<file path="src/rtl/scan_chain_ctrl.sv">
// scan_chain_ctrl: loads a pattern into a scan chain, pulses one capture cycle, and unloads the response.
// Optional SCAN_CMP_EN macro adds a registered response != expected flag.
module scan_chain_ctrl #(
  parameter int CHAIN_LEN = 8
) (
  input  logic                 clk,
  input  logic                 rst,
  input  logic                 start,
  input  logic [CHAIN_LEN-1:0] pattern,
  input  logic [CHAIN_LEN-1:0] expected,
  input  logic                 scan_out,
  output logic                 scan_en,
  output logic                 scan_in,
  output logic                 busy,
  output logic                 done,
  output logic [CHAIN_LEN-1:0] response,
  output logic                 mismatch
);
  localparam int CNT_W = $clog2(CHAIN_LEN + 1);
  localparam logic [CNT_W-1:0] LAST = CNT_W'(CHAIN_LEN - 1);
  typedef enum logic [2:0] {IDLE, SHIFT, CAPTURE, UNLOAD, DONE} state_t;
  state_t state, state_nxt;
  logic [CHAIN_LEN-1:0] sreg, rsp, rsp_nxt;
  logic [CNT_W-1:0] cnt;
  logic last;
  assign last = cnt == LAST;
  // Truncating cast keeps CHAIN_LEN=1 free of special cases.
  assign rsp_nxt = CHAIN_LEN'({rsp, scan_out});
  always_ff @(posedge clk)
    if (rst) state <= IDLE;
    else state <= state_nxt;
  always_comb begin
    state_nxt = state;
    case (state)
      IDLE:    state_nxt = start ? SHIFT : IDLE;
      SHIFT:   state_nxt = last ? CAPTURE : SHIFT;
      CAPTURE: state_nxt = UNLOAD;
      UNLOAD:  state_nxt = last ? DONE : UNLOAD;
      default: state_nxt = IDLE;
    endcase
  end
  always_comb begin
    scan_en = state == SHIFT || state == UNLOAD;
    scan_in = state == SHIFT && sreg[CHAIN_LEN-1];
    busy    = state == SHIFT || state == CAPTURE || state == UNLOAD;
    done    = state == DONE;
  end
  always_ff @(posedge clk)
    if (rst) begin
      sreg     <= '0;
      rsp      <= '0;
      cnt      <= '0;
      response <= '0;
    end else begin
      cnt <= (state == SHIFT || state == UNLOAD) && !last ? cnt + 1'b1 : '0;
      if (state == IDLE && start) sreg <= pattern;
      else if (state == SHIFT) sreg <= sreg << 1;
      if (state == UNLOAD) rsp <= rsp_nxt;
      if (state == UNLOAD && last) response <= rsp_nxt;
    end
`ifdef SCAN_CMP_EN
  always_ff @(posedge clk)
    if (rst) mismatch <= 1'b0;
    else if (state == UNLOAD && last) mismatch <= rsp_nxt != expected;
`else
  logic unused_expected;
  assign unused_expected = ^expected;
  assign mismatch = 1'b0;
`endif
endmodule

</file>
<file path="config.mk">
export PLATFORM = asap7
export DESIGN_NAME = scan_chain_ctrl
export DESIGN_NICKNAME = d
export VERILOG_FILES = /design/src/rtl/scan_chain_ctrl.sv
export SDC_FILE = /design/constraint.sdc
export NUM_CORES = 1
export LEC_CHECK = 0
export ABC_AREA = 1
export BUFFER_PORTS_ARGS = -buffer_cell BUFx4_ASAP7_75t_R
export CAP_MARGIN = 25
export CORE_ASPECT_RATIO = 1.25
export CORE_UTILIZATION = 51
export CORNER = BC
export CTS_BUF_LIST = BUFx16f_ASAP7_75t_R
export CTS_CLUSTER_SIZE = 30
export DETAILED_ROUTE_END_ITERATION = 10
export PLACE_DENSITY = 0.78
export SLEW_MARGIN = 0
export SYNTH_ARGS = -nofsm -noshare
export SYNTH_HDL_FRONTEND = slang
export SYNTH_SLANG_ARGS = --single-unit
</file>
<file path="constraint.sdc">
# times in ps, capacitances in fF
create_clock -name clk -period 150 [get_ports clk]
set_input_delay 22.5 -clock clk [delete_from_list [all_inputs] [get_ports clk]]
set_output_delay 22.5 -clock clk [all_outputs]
set_load 5 [all_outputs]
</file>
==> results of run 1 <==
## power by group through the flow
stage / Combinational [mW] / Sequential, mW / Clock (mW)
floorplan: 0.0772 / 0.326 / 0
global placement: 0.103 / 0.327 / 0
detailed placement: 0.104 / 0.327 / 0
CTS: 0.114 / 0.321 / 0.451
global route: 0.119 / 0.321 / 0.457
finish: 0.114 / 0.321 / 0.448
## what timing repair did
item	CTS	global route
gates resized for setup	18	9
setup endpoints to repair	6	20
gates cloned	0	1
pin swaps	14	23
setup buffers	6	3
## routing by layer
layer | vias to the layer above | wire length (um)
M1 | 670 | -
M2 | 821 | 132
M3 | 44 | 239
M4 | 19 | 21
M5 | 0 | 13
M6 | 0 | 0
M7 | - | 0
## path summary, 6_finish.rpt
path	from	end	slack (ps)	depth (start not counted)
setup / recovery	state[0]	busy	-8	4
hold / removal	pattern[0]	sreg[0]	15	3
setup reg to reg	state[2]	response[0]	-4	7
hold reg to reg	response[0]	response[0]	44	3
## registers in the layout (all words and copies together) (netlist names)
name      flops
response      8
sreg          8
rsp           7
cnt           4
state         3
## metrics by stage
stage / setup WS [ps] / utilization, % / TNS (ps) / area (um2)
3_5_place_dp: -2.98 / 63.4 / -6.11 / 29.3
5_1_grt: -9.96 / 70.9 / -149 / 32.7
6_report: -7.67 / 70.9 / -59.8 / 32.7
3_3_place_gp: -0.357 / 63.4 / -1.05 / 29.3
2_1_floorplan: 0.204 / - / 0 / 24.3
4_1_cts: -7.91 / 69.2 / -33.9 / 31.9
## kinds of logic (layout without fill, tap and decap cells)
logic type | count (synthesis) | count (layout) | share of synthesized area, %
compound gates | 25 | 25 | 12.3
buf+inv | 41 | 92 | 10.8
flops | 30 | 30 | 36.0
other cells | 1 | 1 | 0.180
simple gates | 90 | 90 | 40.7
## layout make-up
class | instances | area, um2 | share of cell area, %
inverters | 32 | 1.56 | 4.77
repair buffers | 52 | 5.67 | 17.3
flip-flops and latches | 30 | 8.76 | 26.8
clock inverters | 3 | 0.160 | 0.490
clock buffers | 5 | 1.60 | 4.90
well taps | 56 | 1.63 | 4.99
tie cells | 1 | 0.0437 | 0.134
multi-input cells | 115 | 13.3 | 40.6
## placed cells by master, fill, tap and decap left out, types with 9 or more instances in the layout
master / instances
DFFHQNx1: 29
INVx1: 30
NAND3x1: 10
BUFx4: 19
AND3x1: 9
AOI21x1: 14
BUFx3: 17
OAI21x1: 10
NAND2x1: 14
NOR2x1: 34
BUFx6f: 13
## critical path, stage by stage, from the launching register on
cell	delay [ps]
DFFHQNx2	49
BUFx6f	18
AND2x4	15
NOR2x2	7
BUFx6f	13
## synthesized netlist by cell type
master / count / area, um2
TIELOx1: 1 / 0.0437
AND2x2: 1 / 0.0875
BUFx6f: 3 / 0.437
DFFHQNx1: 30 / 8.75
BUFx12f: 1 / 0.262
NAND2x1: 18 / 1.57
NOR2x2: 2 / 0.292
AOI211x1: 1 / 0.175
OAI21x1: 10 / 1.17
NAND2x2: 4 / 0.583
BUFx2: 3 / 0.219
INVx4: 3 / 0.262
NAND3x1: 10 / 1.60
NOR3x1: 7 / 1.12
NOR2x1: 36 / 3.15
NOR3x2: 1 / 0.292
AND3x1: 9 / 0.787
NAND3x2: 1 / 0.292
INVx1: 29 / 1.27
BUFx3: 2 / 0.175
AND3x2: 1 / 0.102
AOI21x1: 14 / 1.63
==> reports/metrics.cfg, run 1 <==
[status]
status = complete, but fails checks
failed_checks = negative setup slack

[power]
power_mw = 0.883
power_frac_comb_pct = 12.9
seq_power_share_pct = 36.4
power_switching_share_pct = 23.7
clkPwrFrac_pct = 50.7
intPower_mw = 0.674
ir_worst_vdd_uv = 7690
power_density_nw_per_um2 = 27000
switchingPower_mw = 0.210
p_leak_nw = 22.3

[floorplanning]
die-area_um2 = 79.4
core_area_um2 = 46.1
fp-row-count = 28
die_x_um = 8.17
die_h_um = 9.71
start_util_pct = 52.6
io_pins = 33

[finish]
nNetsFinal = 257
diodes = 0
fin_cells = 294
synthToLayoutAreaGrowth_pct = 34.7
drive_gt1_share_pct = 33.2
fillerInstances = 230

[clock_tree]
cts_hold_buf = 0
tritoncts = done
cts_made_buffers = 5
cts_sinks = 30
clk_pin_slew_ps = 8
clk_latency_ps = 31
cts-root-buf = BUFx16f
cts.htree.levels = 2
cts_buffer_depth = 2

[worst_setup_path]
cp-end-kind = primary output
start_kind = flip-flop
required_ps = 128
arrival_ps = 135
crit_type = reg2out
cp_max_fo = 3

[sta]
fin_ws_ps = -7.67
min_period_ps = 158
whs_ps = 14.8
finClkSkew_ps = 1.90
rsz0062_at_grt = true
fin_crit_sh_pct = 105
max_freq_mhz = 6340
drv_slew = 0
hold_viol = 0
worstMarginPinSlew_ps = 47.6
setup-violations-final = 21
relSlewSlack_pct = 85.1

[global_routing]
grtUsagem4_pct = 2.40
grt_max_degree = 16
grt_remaining_overflow = 0
globalRouteTotalUtil_pct = 6.90
use_m2_pct = 11.4
grt_pass1_wl_um = 703
top_usage_layer = M3
m3_usage_pct = 16.7
grt_pass1_vias = 1693

[drt]
route.detailed.drc = 0
wl_um = 406
vias_per_cell = 5.29
wl_per_cell_um = 1.38
ant_nets = 0
first_pass_iters = 3
drtIter0Drc = 13
vias = 1554

[place]
io_buffers = 23
gp_congestion = 0.521
dp_cells = 277
dp_hpwl_um = 307

[flow_run]
drv_cap = 0

[logic_synthesis]
avgSynthCellArea_um2 = 0.130
synth_cell_type_count = 22
yosys_warnings = 1
syn_area_um2 = 24.3
syn_inst = 187
syn-num-nets = 207
synth_seq_cells = 30
synth.yosys.seq_area_share_pct = 36.0

[worst_hold_path]
min_path_type = in2reg

Power figures use the tool's default switching activity.
==> run 2, diff against run 1 <==
--- a/config.mk
+++ b/config.mk
@@ -14,7 +14,9 @@
 export CTS_BUF_LIST = BUFx16f_ASAP7_75t_R
 export CTS_CLUSTER_SIZE = 30
 export DETAILED_ROUTE_END_ITERATION = 10
+export MAX_ROUTING_LAYER = M5
 export PLACE_DENSITY = 0.78
+export REMOVE_ABC_BUFFERS = 1
 export SLEW_MARGIN = 0
 export SYNTH_ARGS = -nofsm -noshare
 export SYNTH_HDL_FRONTEND = slang
==> run 2 against run 1 <==
  * The flow still finishes with violations (negative setup slack)
  * Clock power is 15% higher
  * Wire length fell by 0.99%
  * Setup slack lost 1.7 ps
  * Sequential share of layout area hardly changed
  * Clock skew down 0.30 ps
  * Critical path depth is the same
  * Die area did not move
  * Sequential power is essentially flat
  * Cell area rose by 0.18%
  * Critical endpoint is now scan_in
==> reports/metrics.cfg, run 2 (synthesis results as in run 1) <==
[status]
status = complete, but fails checks
failed_checks = negative setup slack

[clock_tree]
tritoncts = done
cts_made_buffers = 5
clk_pin_slew_ps = 8
cts.htree.levels = 2
cts_buffer_depth = 2
cts_sinks = 30
clk_latency_ps = 31
cts-root-buf = BUFx16f

[finish]
nNetsFinal = 254
diodes = 0
reg_top3 = response (8), sreg (8), rsp (7)
final_cell_mix = NOR2x1, INVx1, DFFHQNx1
fin_cells = 291
drive_gt1_share_pct = 32.8
synthToLayoutAreaGrowth_pct = 35.0
regArea_um2 = 8.76
fillerInstances = 251
multi_input_area_um2 = 13.3
final_common_cell = NOR2x1

[place]
io_buffers = 23
dp_hpwl_um = 298
dp_cells = 275
gp_congestion = 0.554

[floorplanning]
die_x_um = 8.17
fp-row-count = 28
start_util_pct = 52.6
core_area_um2 = 46.1
die-area_um2 = 79.4
io_pins = 33
die_h_um = 9.71

[drt]
wl_um = 402
vias = 1542
drtIter0Drc = 7
wl_per_cell_um = 1.38
routed.top_layer = M5
ant_nets = 0
first_pass_iters = 2
vias_per_cell = 5.30
wl_m3_um = 220
wl_m2_um = 143
route.m4.wl_um = 24
route.detailed.drc = 0

[worst_setup_path]
required_ps = 128
cp-end-kind = primary output
start_kind = flip-flop
arrival_ps = 137
crit_type = reg2out
cp_max_fo = 3

[power]
p_leak_nw = 22.5
power_density_nw_per_um2 = 28900
ir_worst_vdd_uv = 6870

[flow_run]
drv_cap = 0

[sta]
worstMarginPinSlew_ps = 45.8
relSlewSlack_pct = 85.7
setup-violations-final = 13
min_period_ps = 159
drv_slew = 0
hold_viol = 0
fin_ws_ps = -9.35
rsz0062_at_grt = true
finClkSkew_ps = 1.60
max_freq_mhz = 6280
fin_crit_sh_pct = 106
whs_ps = 13.5

[global_routing]
grt_pass1_vias = 1629
grt_pass1_wl_um = 692
grt_remaining_overflow = 0
globalRouteTotalUtil_pct = 8.94
grt_max_degree = 16

[worst_hold_path]
min_path_type = in2reg

## run 2: changes by cell type in the layout (fill, tap and decap cells not counted), sizes merged
cell and change:
BUF -2, INV -1
## run 2: worst max-delay path, cell delays in order, from the launching register on
cell and delay (ps):
DFFHQNx2 49, BUFx6f 19, NAND3x2 9, NOR2x1 11
BUFx6f 16
## run 2: area by class of cell
| type | instances | share of cell area [%] |
|---|---|---|
| clock inverters | 2 | 0.356 |
| well taps | 56 | 4.98 |
| flip-flops and latches | 30 | 26.7 |
| inverters | 32 | 4.72 |
| repair buffers | 49 | 16.7 |
| multi-input cells | 115 | 40.5 |
| clock buffers | 6 | 5.87 |
| tie cells | 1 | 0.134 |
## run 2: report_power, final
| part | internal, mW | switching [mW] | total, mW | leakage [nW] |
|---|---|---|---|---|
| Sequential | 0.314 | 0.00509 | 0.319 | 4.97 |
| Clock | 0.366 | 0.146 | 0.513 | 2.02 |
| Combinational | 0.0492 | 0.0651 | 0.114 | 15.5 |
## run 2: path summary, 6_finish.rpt
check	slack [ps]	end	cells after the start	start
setup / recovery	-9	scan_in	4	state[2]
hold / removal	13	rsp[0]	3	scan_out
hold reg to reg	42	rsp[0]	1	rsp[0]
setup reg to reg	-8	sreg[3]	7	state[2]
## run 2: through the flow
stage	utilization (%)	setup WS, ps	total power [mW]	area [um2]	TNS [ps]
final	71.0	-9.35	0.946	32.8	-72.2
after global routing	71.0	-13.2	0.965	32.8	-139
after CTS	70.2	-8.00	0.950	32.4	-68.6
after detailed placement	63.2	-1.01	0.430	29.1	-1.84
after global placement	63.2	1.18	0.429	29.1	0
after floorplan	-	-31.2	0.395	23.2	-533
## run 2: per-layer routing
| layer | up-vias | track usage [%] |
|---|---|---|
| M1 | 664 | - |
| M6 | 0 | - |
| M7 | - | - |
| M2 | 809 | 12.4 |
| M4 | 17 | 3.08 |
| M5 | 0 | 2.54 |
| M3 | 52 | 15.2 |
## run 2: what timing repair did
action | CTS | global route
setup endpoints to repair | 4 | 27
hold buffers | 0 | 0
setup buffers | 6 | 2
resized for setup | 20 | 5
pin swaps | 19 | 13
==> run 3, diff against run 2 <==
==> constraint.sdc (replaced) <==
# times in ps, capacitances in fF
create_clock -name clk -period 150 [get_ports clk]
set_input_delay 0 -clock clk [delete_from_list [all_inputs] [get_ports clk]]
set_output_delay 0 -clock clk [all_outputs]
set_load 5 [all_outputs]
==> run 3 against run 2 <==
  * Sequential cell count unchanged
  * The flow now finishes without violations
  * Hold slack worse by 11 ps
  * Sequential share of layout area up 0.38 points
  * Wire length up 3.2%
  * Critical endpoint is now rsp[6]
  * Largest power group unchanged
==> reports/metrics.cfg, run 3 (synthesis results as in run 1) <==
[sta]
finClkSkew_ps = 2.40
hold_viol = 0
fin_crit_sh_pct = 99.6
tns_ps = 0
whs_ps = 2.89
max_freq_mhz = 6700
min_period_ps = 149
fin_ws_ps = 0.655
drv_slew = 0
relSlewSlack_pct = 84.4
setup-violations-final = 0
rsz0062_at_grt = true
worstMarginPinSlew_ps = 49.8

[global_routing]
grt_pass1_vias = 1651
grt_max_degree = 16
globalRouteTotalUtil_pct = 9.10
grt_remaining_overflow = 0
grt_pass1_wl_um = 706

[clock_tree]
cts_made_buffers = 5
tritoncts = done
cts_buffer_depth = 2
cts.htree.levels = 2
clk_latency_ps = 31
clk_pin_slew_ps = 7
cts-root-buf = BUFx16f
cts_sinks = 30

[floorplanning]
die_h_um = 9.71
die-area_um2 = 79.4
start_util_pct = 52.6
fp-row-count = 28
die_x_um = 8.17
io_pins = 33
core_area_um2 = 46.1

[flow_run]
drv_cap = 0

[worst_setup_path]
cp-end-kind = flip-flop
slowest_delay_ps = 41
arrival_ps = 169
cp_max_fo = 5
path_cells = BUFx6f > INVx6 > NOR2x2 > NAND2x2 > BUFx6f > NAND2x2 > AND3x1
start_kind = flip-flop
cp_slowest_cell = DFFHQNx1
crit_type = reg2reg
required_ps = 170

[finish]
final_common_cell = NOR2x1
diodes = 0
final_cell_area_um2 = 32.3
nNetsFinal = 256
regArea_um2 = 8.75
multi_input_area_um2 = 13.2
final_cell_mix = NOR2x1, INVx1, DFFHQNx1
synthToLayoutAreaGrowth_pct = 32.9
reg_top3 = response (8), sreg (8), rsp (7)
drive_gt1_share_pct = 31.6
fillerInstances = 222

[place]
io_buffers = 23
dpl_cell_area_um2 = 29.1
gp_congestion = 0.529
dp_hpwl_um = 302
post-place-ws_ps = -3.44

[status]
status = finished, final reports clean

[worst_hold_path]
min_path_type = in2reg

[power]
ir_worst_vdd_uv = 8570
power_density_nw_per_um2 = 27100
p_leak_nw = 21.7
power_mw = 0.873

[drt]
wl_per_cell_um = 1.42
vias = 1560
drtIter0Drc = 14
ant_nets = 0
first_pass_iters = 3
wl_um = 415
vias_per_cell = 5.32
route.detailed.drc = 0

run 3: cell count changes in the layout (fill, tap and decap cells not counted), moves of 2 or more:
cell    delta
BUFx2      +3
BUFx6f     -5
NOR2x2     -3
NOR2x1     +3
BUFx3      +2
run 3: cell type report:
cell class              instances  area share (%)
clock buffers                   5            4.97
clock inverters                 3           0.497
inverters                      32            4.84
multi-input cells             115            40.8
flip-flops and latches         30            27.1
well taps                      56            5.06
tie cells                       1           0.136
repair buffers                 51            16.6
run 3: path summary, 6_finish.rpt:
kind | startpoint | end | slack [ps] | cells after the start
worst min-delay path | rst | sreg[3] | 3 | 3
worst min register to register | rsp[0] | rsp[0] | 44 | 1
worst max register to register | state[2] | rsp[6] | 0.7 | 7
worst max-delay path | state[2] | rsp[6] | 0.7 | 7
run 3: critical path: cells and delay by family, from the launching register on:
family	cells	cell delay (ps)
and+or+nand+nor	4	49
DFF	1	41
buffers and inverters	3	45
run 3: power by group:
group / switching [mW] / total (mW) / internal, mW
logic: 0.0630 / 0.108 / 0.0454
registers: 0.00587 / 0.320 / 0.315
clock network: 0.137 / 0.445 / 0.308
run 3: through the flow:
| stage | util (%) | instances |
|---|---|---|
| after CTS | 68.6 | 291 |
| after detailed placement | 63.0 | 274 |
| after global placement | 63.0 | 274 |
| after floorplan | - | 178 |
| after global routing | 69.9 | 293 |
| final | 69.9 | 293 |
run 3: repair_timing:
action / in CTS / in global routing
hold buffers: 3 / 0
hold endpoints to repair: 11 / 0
resized for setup: 1 / 13
gates cloned: 0 / 0
setup buffers: 6 / 3
pin swaps: 3 / 9
endpoints found under the setup margin: 3 / 25
run 3: per-layer routing:
layer  track usage (%)  vias up  routed length, um
M3                15.4       58                234
M4                2.87       15                 23
M1                   -      668                  -
M6                   -        0                  0
M7                   -        -                  0
M5                2.80        0                 15
M2                12.7      819                141
